File: src/rtl/sifh_pkg.sv
// Definitions shared by the TDC stream transmitter and the histogram builder that consumes it.
// Both sides must agree on the NO_HIT code and on the index widths.
package sifh_pkg;

  typedef enum logic [2:0] {
    StIdle,
    StSend,
    StGap,
    StWait,
    StDone
  } tx_state_t;

  localparam int unsigned MaxNp = 64;

  // Index width for a count of n items; never narrower than one bit.
  function automatic int unsigned idx_w(input int unsigned n);
    return (n > 1) ? $clog2(n) : 1;
  endfunction

  // All-ones code for a pixel that did not fire; the consumer slices the low np bits.
  function automatic logic [MaxNp-1:0] no_hit(input int unsigned np);
    logic [MaxNp-1:0] v;
    v = '0;
    for (int unsigned i = 0; i < MaxNp; i++) begin
      if (i < np) v[i] = 1'b1;
    end
    return v;
  endfunction

endpackage

File: src/rtl/tdc_shift_reg.sv
// Parallel-load / shift-out store for one acquisition: each slot is {hit, timestamp}.
// Slot 0 is always the next pixel to send.
module tdc_shift_reg
  import sifh_pkg::*;
#(
  parameter int unsigned NP        = 10,
  parameter int unsigned PIXEL_NUM = 6
) (
  input  logic                    i_clk,
  input  logic                    i_res,
  input  logic                    i_load,
  input  logic                    i_shift,
  input  logic [PIXEL_NUM*NP-1:0] i_data,
  input  logic [PIXEL_NUM-1:0]    i_hit,
  output logic [NP-1:0]           o_ts,
  output logic                    o_hit
);

  logic [PIXEL_NUM-1:0][NP:0] r_sr;

  always_ff @(posedge i_clk) begin
    if (i_res) begin
      r_sr <= '0;
    end else if (i_load) begin
      for (int p = 0; p < int'(PIXEL_NUM); p++) begin
        r_sr[p] <= {i_hit[p], i_data[p*NP +: NP]};
      end
    end else if (i_shift) begin
      r_sr <= r_sr >> (NP + 1);
    end
  end

  assign o_ts  = r_sr[0][NP-1:0];
  assign o_hit = r_sr[0][NP];

endmodule

File: src/rtl/tdc_stream_tx.sv
// Captures one parallel acquisition of per-pixel TDC timestamps and streams it one pixel per
// cycle to the histogram builder, ACQ_NUM acquisitions per frame with an idle gap between them.
`ifndef Np
`define Np 10
`endif
`ifndef PIXEL_NUM
`define PIXEL_NUM 6
`endif
`ifndef ACQ_NUM
`define ACQ_NUM 2
`endif

module tdc_stream_tx
  import sifh_pkg::*;
#(
  parameter int unsigned NP        = `Np,
  parameter int unsigned PIXEL_NUM = `PIXEL_NUM,
  parameter int unsigned ACQ_NUM   = `ACQ_NUM,
  parameter int unsigned GAP_CYC   = 4
) (
  input  logic                          clk,
  input  logic                          res,
  input  logic                          tdcValid,
  output logic                          tdcReady,
  input  logic [PIXEL_NUM*NP-1:0]       tdcData,
  input  logic [PIXEL_NUM-1:0]          tdcHit,
  output logic                          wrEn,
  output logic [NP-1:0]                 data,
  output logic [idx_w(PIXEL_NUM)-1:0]   pixIdx,
  output logic [idx_w(ACQ_NUM)-1:0]     acqIdx,
  output logic                          frameDone
);

  localparam int unsigned PixW = idx_w(PIXEL_NUM);
  localparam int unsigned AcqW = idx_w(ACQ_NUM);
  localparam int unsigned GapW = idx_w(GAP_CYC + 1);

  localparam logic [MaxNp-1:0] NoHitW = no_hit(NP);
  localparam logic [NP-1:0]    NoHit  = NoHitW[NP-1:0];

  tx_state_t         r_state;
  logic              r_ready;
  logic              r_wr;
  logic              r_done;
  logic [NP-1:0]     r_data;
  logic [PixW-1:0]   r_pix_idx;
  logic [AcqW-1:0]   r_acq_idx;
  logic [PixW-1:0]   r_cnt;
  logic [GapW-1:0]   r_gap;

  logic              w_load;
  logic              w_shift;
  logic [NP-1:0]     w_ts;
  logic              w_hit;
  logic              w_last_pix;

  // Ready is only ever high in IDLE/WAIT, so it alone qualifies a capture.
  assign w_load     = r_ready & tdcValid & ~res;
  assign w_shift    = (r_state == StSend) & ~res;
  assign w_last_pix = (r_cnt == PixW'(PIXEL_NUM - 1));

  tdc_shift_reg #(
    .NP        (NP),
    .PIXEL_NUM (PIXEL_NUM)
  ) u_shift_reg (
    .i_clk   (clk),
    .i_res   (res),
    .i_load  (w_load),
    .i_shift (w_shift),
    .i_data  (tdcData),
    .i_hit   (tdcHit),
    .o_ts    (w_ts),
    .o_hit   (w_hit)
  );

  always_ff @(posedge clk) begin
    if (res) begin
      r_state   <= StIdle;
      r_ready   <= 1'b1;
      r_wr      <= 1'b0;
      r_done    <= 1'b0;
      r_data    <= '0;
      r_pix_idx <= '0;
      r_acq_idx <= '0;
      r_cnt     <= '0;
      r_gap     <= '0;
    end else begin
      r_wr   <= 1'b0;
      r_data <= '0;
      r_done <= 1'b0;
      case (r_state)
        StIdle: begin
          r_acq_idx <= '0;
          if (w_load) begin
            r_state <= StSend;
            r_ready <= 1'b0;
            r_cnt   <= '0;
          end
        end
        StSend: begin
          r_wr      <= 1'b1;
          r_data    <= w_hit ? w_ts : NoHit;
          r_pix_idx <= r_cnt;
          r_cnt     <= r_cnt + PixW'(1);
          if (w_last_pix) begin
            r_cnt <= '0;
            if (r_acq_idx == AcqW'(ACQ_NUM - 1)) begin
              r_state <= StDone;
            end else if (GAP_CYC > 0) begin
              r_state <= StGap;
              r_gap   <= '0;
            end else begin
              r_state <= StWait;
              r_ready <= 1'b1;
            end
          end
        end
        StGap: begin
          r_gap <= r_gap + GapW'(1);
          if (r_gap == GapW'(GAP_CYC - 1)) begin
            r_state <= StWait;
            r_ready <= 1'b1;
          end
        end
        StWait: begin
          if (w_load) begin
            r_state   <= StSend;
            r_ready   <= 1'b0;
            r_cnt     <= '0;
            r_acq_idx <= r_acq_idx + AcqW'(1);
          end
        end
        StDone: begin
          r_done    <= 1'b1;
          r_state   <= StIdle;
          r_ready   <= 1'b1;
          r_acq_idx <= '0;
        end
        default: begin
          r_state <= StIdle;
          r_ready <= 1'b1;
        end
      endcase
    end
  end

  assign tdcReady  = r_ready;
  assign wrEn      = r_wr;
  assign data      = r_data;
  assign pixIdx    = r_pix_idx;
  assign acqIdx    = r_acq_idx;
  assign frameDone = r_done;

endmodule

File: config.mk
export PLATFORM = asap7
export DESIGN_NAME = tdc_stream_tx
export DESIGN_NICKNAME = d
export VERILOG_FILES = /design/src/rtl/sifh_pkg.sv /design/src/rtl/tdc_shift_reg.sv /design/src/rtl/tdc_stream_tx.sv
export SDC_FILE = /design/constraint.sdc
export NUM_CORES = 1
export LEC_CHECK = 0
export BUFFER_PORTS_ARGS = -buffer_cell BUFx2_ASAP7_75t_R
export CORE_ASPECT_RATIO = 0.9
export CORE_UTILIZATION = 57
export CORNER = TC
export DETAILED_ROUTE_END_ITERATION = 12
export HOLD_SLACK_MARGIN = 8.0
export PLACE_DENSITY = 0.9
export SETUP_SLACK_MARGIN = 5.0
export SLEW_MARGIN = 20
export SYNTH_ARGS = -nofsm -noshare
export SYNTH_HDL_FRONTEND = slang
export SYNTH_SLANG_ARGS = --single-unit
File: constraint.sdc
# times in ps, capacitances in fF
create_clock -name clk -period 350 [get_ports clk]
set_input_delay 105 -clock clk [delete_from_list [all_inputs] [get_ports clk]]
set_output_delay 105 -clock clk [all_outputs]
set_load 5 [all_outputs]
## Yosys cells after proc, flatten, opt, wreduce, memory -nomap -nowiden

Cells that the tools add are included.

| word-level totals | value |
|---|---|
| input port bits | 69 |
| register bits after elaboration | 92 |
| word-level logic and storage cells | 68 |
| output and inout bits | 17 |

| cells by class | value |
|---|---|
| muxes and demuxes | 21 |
| bitwise logic cells | 5 |
| $add $sub $neg | 3 |
| equality and inequality tests | 11 |
| reductions and logical operators | 13 |

Operators with widths:

| kind | count |
|---|---|
| 66-bit two-way mux | 2 |
| 3-bit two-way mux | 8 |
| 3-bit one-hot mux with 2 select lines | 2 |
| 10-bit two-way mux | 1 |
| 3-bit by 2-bit equality test with 1-bit output (second input constant) | 3 |
| 3-bit one-hot mux with 3 select lines | 1 |
| 3-bit AND reduction | 3 |
| 2-bit nonzero test | 4 |
| 3-bit by 1-bit adder with 3-bit output (second input constant) | 2 |
| 3-bit equality test (second input constant) | 2 |
| 2-bit inequality test (second input constant) | 3 |
| 2-bit OR reduction | 3 |
| 1-bit two-way mux | 5 |
| 2-bit by 1-bit inequality test with 1-bit output (second input constant) | 2 |
| 2-bit AND reduction | 2 |
| 1-bit AND | 3 |
| 3-bit by 1-bit equality test with 1-bit output (second input constant) | 1 |
| 3-bit zero test | 1 |
| 1-bit one-hot mux with 3 select lines | 1 |
| 1-bit inverter | 2 |
| 1-bit one-hot mux with 2 select lines | 1 |
| 1-bit adder (second input constant) | 1 |

## Longest topological paths before layout

Gate-level depths: netlist of the first run.

| depth | value |
|---|---|
| depth in word-level cells | 4 |
| gate-level depth with buffers | 9 |
| depth with buffers taken out | 5 |

## Hierarchy

A second synthesis of the first run with hierarchy kept.

| second synthesis, totals | value |
|---|---|
| cells, all modules | 527 |
| area, all modules | 65.829 um^2 |

Modules (own cells, without submodules):

| module | cells an instance | times used | area each (um^2) | sequential area each (um^2) |
|---|---|---|---|---|
| tdc_shift_reg | 398 | 1 | 48.391 | 19.246 |
| tdc_stream_tx | 129 | 1 | 17.438 | 7.582 |

## Worst setup path after synthesis of the first run

Ideal clock, no wire load.

| path | value |
|---|---|
| kind | input -> register |
| start | in res |
| end | reg u_shift_reg.r_sr, in the netlist u_shift_reg.o_hit |
| buffers on the path | 4 |
| setup slack | 50.3 ps |
| required time | 329.6 ps |
| arrival time | 279.3 ps |
| setup time | 20.4 ps |
| stages | 9 |
| cells stage by stage | BUFx6f > INVx3 > AND3x1 > BUFx3 > BUFx12f > BUFx12f > NAND2x1 > OA211x2 > AOI211x1 |

| between the ends | value |
|---|---|
| cells in the longest elaborated chain, start to end | 3 |
| elaborated cells on any way between the ends | 5 |
| those cells by class | mux (1); bitwise (3); reduce/logical (1) |

RTL lines:

| what | line | text |
|---|---|---|
| start, declared | tdc_stream_tx.sv:22 | `input logic res,` |
| 1-bit inverter | tdc_stream_tx.sv:58, tdc_stream_tx.sv:59 |  |
| 1-bit AND, on equally long branches | tdc_stream_tx.sv:58, tdc_stream_tx.sv:59 |  |
| 66-bit two-way mux or 2-bit nonzero test (tied branches) | -- |  |
| end signal, assigned by index | tdc_shift_reg.sv:26 | `r_sr[p] <= {i_hit[p], i_data[p*NP +: NP]};` |
| end signal, assigned | tdc_shift_reg.sv:29 | `r_sr <= r_sr >> (NP + 1);` |
| end, declared | tdc_shift_reg.sv:19 | `logic [PIXEL_NUM-1:0][NP:0] r_sr;` |

Several ways; a longest one is shown, not always the timed one.
A chain may end at the register's enable or synchronous reset.

## Worst setup path in the final report of the first run

| path | value |
|---|---|
| start | reg r_acq_idx (netlist: acqIdx) |
| end | out acqIdx |

RTL lines:

| what | line | text |
|---|---|---|
| start, declared | tdc_stream_tx.sv:47 | `logic [AcqW-1:0] r_acq_idx;` |
| start signal, assigned | tdc_stream_tx.sv:130 | `r_acq_idx <= r_acq_idx + AcqW'(1);` |
| end, declared | tdc_stream_tx.sv:30 | `output logic [idx_w(ACQ_NUM)-1:0] acqIdx,` |

No word-level cell between the ends.

==> results of run 1 <==
## synthesized netlist by cell type
master,count
DFFHQNx1,92
NAND2x1,61
OA211x2,58
AOI211x1,47
INVx1,46
BUFx2,27
AND2x2,25
OA21x2,16
AO21x1,15
AO22x1,12
OR3x1,7
AND3x1,6
BUFx6f,6
AND4x1,5
NOR2x1,5
AOI21x1,4
BUFx3,4
BUFx12f,3
INVx3,2
AO221x1,1
AO31x2,1
AO32x1,1
AOI221x1,1
BUFx4f,1
INVx2,1
MAJx2,1
OA222x2,1
OR2x2,1
OR4x1,1
XNOR2x2,1
## flip-flops by register name, indices dropped and copies added, names as in the netlist, 3 cells and up
| signal | flops |
|---|---|
| r_gap | 3 |
| pixIdx | 3 |
| u_shift_reg.o_ts | 10 |
| r_cnt | 3 |
| u_shift_reg.r_sr | 55 |
| data | 10 |
| r_state | 3 |
## path summary, 6_finish.rpt
check / from / end / slack (ps) / depth (start not counted)
worst max-delay path: acqIdx$_SDFFE_PP0P_ / acqIdx / 65 / 2
worst min-delay path: u_shift_reg.r_sr[21]$_SDFFE_PP0P_ / u_shift_reg.r_sr[21]$_SDFFE_PP0P_ / 57 / 1
worst max register to register: r_state[2]$_SDFFE_PP0P_ / u_shift_reg.o_ts[9]$_SDFFE_PP0P_ / 66 / 6
worst min register to register: u_shift_reg.r_sr[21]$_SDFFE_PP0P_ / u_shift_reg.r_sr[21]$_SDFFE_PP0P_ / 57 / 1
## final cells by class
cell class	instances	area (um^2)	area share
multi-input cells	270	30.95	0.4279
flip-flops and latches	92	26.83	0.3709
repair buffers	97	7.538	0.1042
inverters	49	2.216	0.03064
well taps	72	2.100	0.02903
clock buffers	12	1.910	0.02641
clock inverters	4	0.7873	0.01088
## logic make-up after synthesis
| group | Yosys count | synth area share |
|---|---|---|
| adders and majority gates | 1 | 0.002048 |
| buffers and inverters | 90 | 0.09852 |
| AOI/OAI and AO/OA | 157 | 0.3254 |
| xor gates and xnor gates | 1 | 0.002503 |
| and+or+nand+nor | 111 | 0.1529 |
| DFF | 92 | 0.4187 |
## where the power goes
part	internal, W	switching, W
Combinational	0.000159	0.000186
Sequential	0.000414	0.0000381
Clock	0.000115	0.000112
## routing by layer
metal / wire length [um] / part of all wire
M7: 0 / 0
M6: 0 / 0
M5: 48 / 0.043
M4: 90 / 0.081
M3: 541 / 0.49
M2: 431 / 0.39
## stage by stage
step	worst slack (ps)	power [W]
after detailed placement	10.02	0.0008097
after global routing	54.64	0.001055
after CTS	63.77	0.001025
final	65.05	0.001025
after global placement	12.24	0.0008047
after floorplan	50.32	0.0007780
==> flow_metrics.py, run 1 <==
metrics = {
    "run_status": {
        "outcome": "complete, no violations",
    },
    "logic_synthesis": {
        "synth_top_area_share": 0.4187,
        "seq_area_frac_synth": 0.4187,
        "syn_area_per_cell_um2": 0.1418,
        "synth_cells": 452,
        "yosys_register_bits": 92,
        "yosysWarningCount": 1,
        "synthTopCellsByArea": "DFFHQNx1, AOI211x1, OA211x2",
        "yosysTopAreaCell": "DFFHQNx1",
        "synth_fp_nets": 521,
        "synth_area_um2": 64.08,
        "yosysUniqueCellTypes": 30,
    },
    "floorplan": {
        "pin_count": 86,
        "start_util": 0.5926,
        "rows": 36,
        "die_area_um2": 158.9,
        "core_um2": 108.1,
        "die_x_um": 13.18,
        "fp.dieH_um": 12.06,
    },
    "clock_network": {
        "clk_pin_slew_ps": 28,
        "cts_made_buffers": 9,
        "cts_root_buffer": "BUFx4",
        "clock_sinks": 92,
        "postCtsSetupBuffers": 0,
        "clkLatencyLatePin_ps": 65,
        "ctsHoldBuffers": 0,
        "clock_path_buffers": 2,
        "h-tree-depth": 3,
        "cts_resized": 0,
        "cts_tree": "done",
    },
    "setup_path": {
        "critPathBufInv": 2,
        "crit_family": "buffers and inverters",
        "crit_arrival_ps": 180,
        "cp_max_fo": 5,
        "cpPeakStageDelay_ps": 57,
        "path_class": "reg2out",
        "required_ps": 245,
        "worst_path_max_delay_cell": "DFFHQNx1",
        "critPathLaunchType": "flip-flop",
        "crit_chain": "INVx1, BUFx2",
        "end_kind": "primary output",
    },
    "timing": {
        "setup_viol": 0,
        "drv_slew": 0,
        "relSlewSlack": 0.5605,
        "min_period_over_period": 0.8142,
        "timing.setup.tns_ps": 0,
        "hold_slack_ps": 57.19,
        "fin_crit_ps": 285.0,
        "hold_violations": 0,
        "tightestPinTransition_ps": 140.6,
        "skew_ps": 4.445,
        "rsz0062_at_grt": "false",
        "timing.fmax_mhz": 3509,
    },
    "grt": {
        "grtUsagem3": 0.1686,
        "grt.busiest_layer": "M2",
        "grt_util_m4": 0.02822,
        "grt_pass1_vias": 4090,
        "grt_overflow": 0,
        "grt_usage": 0.08743,
        "m2_usage": 0.2018,
        "grt_start_max_net_pins": 54,
        "grt_pass1_wl_um": 1879,
    },
    "routing": {
        "first_iter_violations": 154,
        "drc": 0,
        "vias": 4232,
        "wl_um": 1111,
        "firstDrtPassIters": 4,
        "viasPerCell": 7.101,
        "ant_nets": 0,
        "wl_per_cell_um": 1.864,
    },
    "final_layout": {
        "area_growth_pct": 12.88,
        "fin_util": 0.6690,
        "num-nets-final": 588,
        "instances_no_fill": 596,
        "mostFrequentLayoutCell": "DFFHQNx1",
        "n_fill_cell": 477,
        "insertedDiodeCount": 0,
        "drive_above_1_share": 0.4218,
        "fin_area_um2": 72.33,
        "layout_common_cells": "DFFHQNx1, BUFx2, NAND2x1, OA211x2, AOI211x1",
    },
    "pwr": {
        "pwr_density_cell_nw_per_um2": 14170,
        "ir_drop_mv": 6.002,
        "power_leakage_nw": 60.17,
    },
    "min_path": {
        "hp-class": "reg2reg",
    },
    "placed_design": {
        "dp_cells": 580,
        "gp_congestion": 0.5610,
        "dp_hpwl_um": 796.4,
        "dpl-instance-area_um2": 69.63,
        "io_buffers": 85,
    },
    "job": {
        "cap_violations": 0,
    },
}
(Power assumes the default switching activity.)
==> run 2: changes to the inputs <==
clock period = 300 ps   (was 350 ps; I/O delays follow)
==> flow_metrics.py, run 2 (same netlist as run 1, synthesis figures left out) <==
metrics = {
    "clock_network": {
        "cts_root_buffer": "BUFx4",
        "ctsHoldBuffers": 0,
        "postCtsSetupBuffers": 0,
        "cts_resized": 0,
        "clock_path_buffers": 2,
        "clock_sinks": 92,
        "clk_pin_slew_ps": 28,
        "clkLatencyLatePin_ps": 66,
        "h-tree-depth": 3,
        "cts_tree": "done",
        "cts_made_buffers": 9,
    },
    "floorplan": {
        "die_area_um2": 158.9,
        "core_um2": 108.1,
        "start_util": 0.5926,
        "die_x_um": 13.18,
        "fp.dieH_um": 12.06,
        "rows": 36,
        "pin_count": 86,
    },
    "grt": {
        "grt_pass1_vias": 4037,
        "grt_overflow": 0,
        "grt_usage": 0.09004,
        "grt_start_max_net_pins": 54,
        "grt_pass1_wl_um": 1886,
    },
    "placed_design": {
        "dp_hpwl_um": 810,
        "io_buffers": 85,
        "gp_congestion": 0.5359,
    },
    "setup_path": {
        "cp-endpoint": "acqIdx",
        "r2r_slack_ps": 28,
        "startpoint": "acqIdx$_SDFFE_PP0P_",
        "crit_arrival_ps": 185,
        "path_class": "reg2out",
        "r2r_start": "r_state[2]$_SDFFE_PP0P_",
        "r2r-end": "u_shift_reg.r_sr[44]$_SDFFE_PP0P_",
        "critPathLaunchType": "flip-flop",
        "reg2regPathDepth": 6,
        "cp_max_fo": 5,
        "required_ps": 210,
        "end_kind": "primary output",
    },
    "timing": {
        "relSlewSlack": 0.6493,
        "timing.fmax_mhz": 3637,
        "tightestPinTransition_ps": 112.2,
        "timing.setup.tns_ps": 0,
        "skew_ps": 4.540,
        "drv_slew": 0,
        "min_period_over_period": 0.9166,
        "hold_violations": 0,
        "fin_crit_ps": 275.0,
        "setup_viol": 0,
        "rsz0062_at_grt": "false",
    },
    "final_layout": {
        "area_growth_pct": 12.90,
        "fin_util": 0.6691,
        "insertedDiodeCount": 0,
        "n_fill_cell": 497,
        "largest_reg_flops": 55,
        "regMostFlops": "u_shift_reg.r_sr",
        "mostFrequentLayoutCell": "DFFHQNx1",
        "layout_common_cells": "DFFHQNx1, BUFx2, NAND2x1, OA211x2, AOI211x1",
        "num-nets-final": 589,
        "drive_above_1_share": 0.4229,
    },
    "routing": {
        "firstDrtPassIters": 4,
        "wl_m2_um": 442,
        "vias": 4219,
        "viasPerCell": 7.067,
        "wl_per_cell_um": 1.898,
        "ant_nets": 0,
        "drc": 0,
        "top_layer_used": "M5",
        "first_iter_violations": 182,
        "wl_m4_um": 95,
        "route.m3.wl_um": 534,
        "wl_um": 1133,
    },
    "run_status": {
        "outcome": "complete, no violations",
    },
    "pwr": {
        "power_leakage_nw": 61.03,
        "pwr_density_cell_nw_per_um2": 16720,
        "ir_drop_mv": 12.17,
    },
    "min_path": {
        "hp-class": "reg2reg",
        "min_path_cells": 1,
    },
    "job": {
        "cap_violations": 0,
    },
}
==> run 2: cell types whose count changed in the layout (fill, tap and decap cells not counted), sizes merged <==
| cell | change |
|---|---|
| BUF | +3 |
| CKINVDC | -2 |
==> run 2: routing by layer <==
layer	vias to the layer above	GRT usage
M7	-	0
M6	0	0
M5	0	0.04141
M4	58	0.03392
M3	231	0.1662
M2	2215	0.2030
M1	1715	-
==> run 2: final cells by class <==
cell class / instances / area (um^2) / share of cell area
Sequential cell: 92 / 26.83 / 0.3708
Clock inverter: 2 / 0.2041 / 0.002821
Timing Repair Buffer: 98 / 7.859 / 0.1086
Inverter: 49 / 2.216 / 0.03063
Tap cell: 72 / 2.100 / 0.02902
Clock buffer: 14 / 2.187 / 0.03023
Multi-Input combinational cell: 270 / 30.95 / 0.4279
==> run 2: critical path, stage by stage, from the launching register on <==
cell and delay [ps]:
DFFHQNx1 58, INVx1 26, BUFx2 35
==> run 2: power breakdown <==
group          switching (W)  leakage, nW  total (W)  internal (W)
combinational       0.000219         37.2   0.000408      0.000190
sequential         0.0000449         20.6   0.000528      0.000483
clock               0.000126         3.27   0.000274      0.000148
==> run 2: through the flow <==
step | area [um^2] | worst slack (ps) | cells | power, W | hold WS [ps]
floorplan | 64.08 | 15.32 | 452 | 0.0009076 | 55.42
global placement | 69.95 | -2.539 | 581 | 0.0009440 | 57.09
detailed placement | 69.95 | -7.715 | 581 | 0.0009500 | 56.88
CTS | 72.35 | 25.72 | 597 | 0.001211 | 56.98
global route | 72.35 | 17.40 | 597 | 0.001245 | 53.75
finish | 72.35 | 25.02 | 597 | 0.001210 | 56.59
==> run 2: how the worst min path moves through the flow <==
stage | from | end | slack, ps
CTS | tdcData[57] | u_shift_reg.r_sr[62]$_SDFFE_PP0P_ | 57
finish | u_shift_reg.r_sr[11]$_SDFFE_PP0P_ | u_shift_reg.r_sr[11]$_SDFFE_PP0P_ | 57
detailed placement | u_shift_reg.r_sr[11]$_SDFFE_PP0P_ | u_shift_reg.r_sr[11]$_SDFFE_PP0P_ | 57
global route | tdcData[57] | u_shift_reg.r_sr[62]$_SDFFE_PP0P_ | 54
global placement | u_shift_reg.r_sr[17]$_SDFFE_PP0P_ | u_shift_reg.r_sr[17]$_SDFFE_PP0P_ | 57
floorplan | u_shift_reg.r_sr[11]$_SDFFE_PP0P_ | u_shift_reg.r_sr[11]$_SDFFE_PP0P_ | 55
==> run 3: changes to the inputs <==
==> constraint.sdc (replaced) <==
# times in ps, capacitances in fF
create_clock -name clk -period 300 [get_ports clk]
set_input_delay 30 -clock clk [delete_from_list [all_inputs] [get_ports clk]]
set_output_delay 30 -clock clk [all_outputs]
set_load 5 [all_outputs]
==> flow_metrics.py, run 3 (same netlist as run 1, synthesis figures left out) <==
metrics = {
    "timing": {
        "tightestPinTransition_ps": 141.2,
        "drv_slew": 0,
        "timing.setup.tns_ps": 0,
        "skew_ps": 4.362,
        "timing.fmax_mhz": 3542,
        "relSlewSlack": 0.5588,
        "fin_crit_ps": 282.3,
        "hold_violations": 0,
        "setup_viol": 0,
        "min_period_over_period": 0.9411,
        "rsz0062_at_grt": "false",
        "hold_slack_ps": 7.920,
    },
    "clock_network": {
        "cts_made_buffers": 9,
        "postCtsSetupBuffers": 0,
        "cts_root_buffer": "BUFx4",
        "cts_resized": 0,
        "clkLatencyLatePin_ps": 66,
        "h-tree-depth": 3,
        "ctsHoldBuffers": 49,
        "cts_tree": "done",
        "clock_sinks": 92,
        "clock_path_buffers": 2,
        "clk_pin_slew_ps": 29,
    },
    "pwr": {
        "switching_share": 0.3329,
        "clockPowerShare": 0.214,
        "combPwrFrac": 0.345,
        "p_switching_w": 0.0003991,
        "seqPwrFrac": 0.441,
        "ir_drop_mv": 9.908,
        "power_leakage_nw": 63.45,
        "pwr_density_cell_nw_per_um2": 15860,
        "internal_power_w": 0.0007998,
    },
    "floorplan": {
        "start_util": 0.5926,
        "rows": 36,
        "die_x_um": 13.18,
        "core_um2": 108.1,
        "pin_count": 86,
        "die_area_um2": 158.9,
        "fp.dieH_um": 12.06,
    },
    "routing": {
        "wl_m2_um": 452,
        "route.m3.wl_um": 588,
        "ant_nets": 0,
        "wl_m4_um": 115,
        "first_iter_violations": 105,
        "drc": 0,
        "wl_um": 1201,
        "wl_per_cell_um": 1.851,
        "vias": 4470,
        "viasPerCell": 6.888,
        "firstDrtPassIters": 4,
    },
    "placed_design": {
        "dpl-instance-area_um2": 69.60,
        "gp_congestion": 0.5399,
        "io_buffers": 85,
        "dp_hpwl_um": 809,
    },
    "final_layout": {
        "fin_area_um2": 75.58,
        "regMostFlops": "u_shift_reg.r_sr",
        "largest_reg_flops": 55,
        "mostFrequentLayoutCell": "BUFx2",
        "num-nets-final": 641,
        "insertedDiodeCount": 0,
        "drive_above_1_share": 0.4749,
        "area_growth_pct": 17.95,
        "layout_common_cells": "BUFx2, DFFHQNx1, NAND2x1, OA211x2, AOI211x1",
        "n_fill_cell": 474,
    },
    "setup_path": {
        "path_class": "reg2reg",
        "required_ps": 361,
        "crit_arrival_ps": 344,
        "end_kind": "flip-flop",
        "critPathLaunchType": "flip-flop",
        "cp_max_fo": 57,
    },
    "grt": {
        "grt_overflow": 0,
        "grt_pass1_wl_um": 2001,
        "grt_usage": 0.09443,
        "grt_start_max_net_pins": 58,
        "grt_pass1_vias": 4252,
    },
    "run_status": {
        "outcome": "complete, no violations",
    },
    "job": {
        "cap_violations": 0,
    },
    "min_path": {
        "hp-class": "in2reg",
    },
}
-- run 3: final timing paths --
| check | start | slack [ps] | cells after the start | to |
|---|---|---|---|---|
| min reg2reg | u_shift_reg.r_sr[13]$_SDFFE_PP0P_ | 57 | 1 | u_shift_reg.r_sr[13]$_SDFFE_PP0P_ |
| max reg2reg | tdcReady$_SDFFE_PP1P_ | 18 | 6 | r_cnt[2]$_SDFFE_PP0P_ |
| max | tdcReady$_SDFFE_PP1P_ | 18 | 6 | r_cnt[2]$_SDFFE_PP0P_ |
| min | tdcData[28] | 8 | 4 | u_shift_reg.r_sr[30]$_SDFFE_PP0P_ |
-- run 3: power groups by stage --
stage               sequential (W)  clock, W  combinational, W
finish                    0.000528  0.000256          0.000414
global route              0.000532  0.000268          0.000434
detailed placement        0.000544         0          0.000400
global placement          0.000544         0          0.000395
CTS                       0.000528  0.000257          0.000413
floorplan                 0.000534         0          0.000374
-- run 3: final cells by class --
type	count	area, um^2	area share
Inverter	49	2.216	0.02932
Sequential cell	92	26.83	0.3549
Multi-Input combinational cell	270	30.95	0.4095
Tap cell	72	2.100	0.02778
Clock inverter	4	0.4228	0.005594
Timing Repair Buffer	150	11.30	0.1495
Clock buffer	12	1.764	0.02334
-- run 3: layer usage --
metal,up-vias,part of all wire,global-route usage
M1,1819,-,-
M2,2335,0.38,0.2088
M3,262,0.49,0.1883
M4,54,0.096,0.03763
M5,0,0.037,0.02675
M6,0,0,0
M7,-,0,0
-- run 3: stage by stage --
stage / power [W] / utilization / setup slack [ps] / std cells
after CTS: 0.001199 / 0.6970 / 24.84 / 646
after detailed placement: 0.0009448 / 0.6437 / 31.44 / 581
after global placement: 0.0009383 / 0.6437 / 34.52 / 581
after floorplan: 0.0009076 / - / 46.44 / 452
after global routing: 0.001235 / 0.6990 / 11.20 / 649
final: 0.001199 / 0.6990 / 17.66 / 649
-- run 3: critical path, cell delays in order (launching register included) --
cell	delay, ps
DFFHQNx1	61
INVx2	18
AND3x1	42
BUFx6f	45
MAJx2	44
AND4x1	35
AOI211x1	14
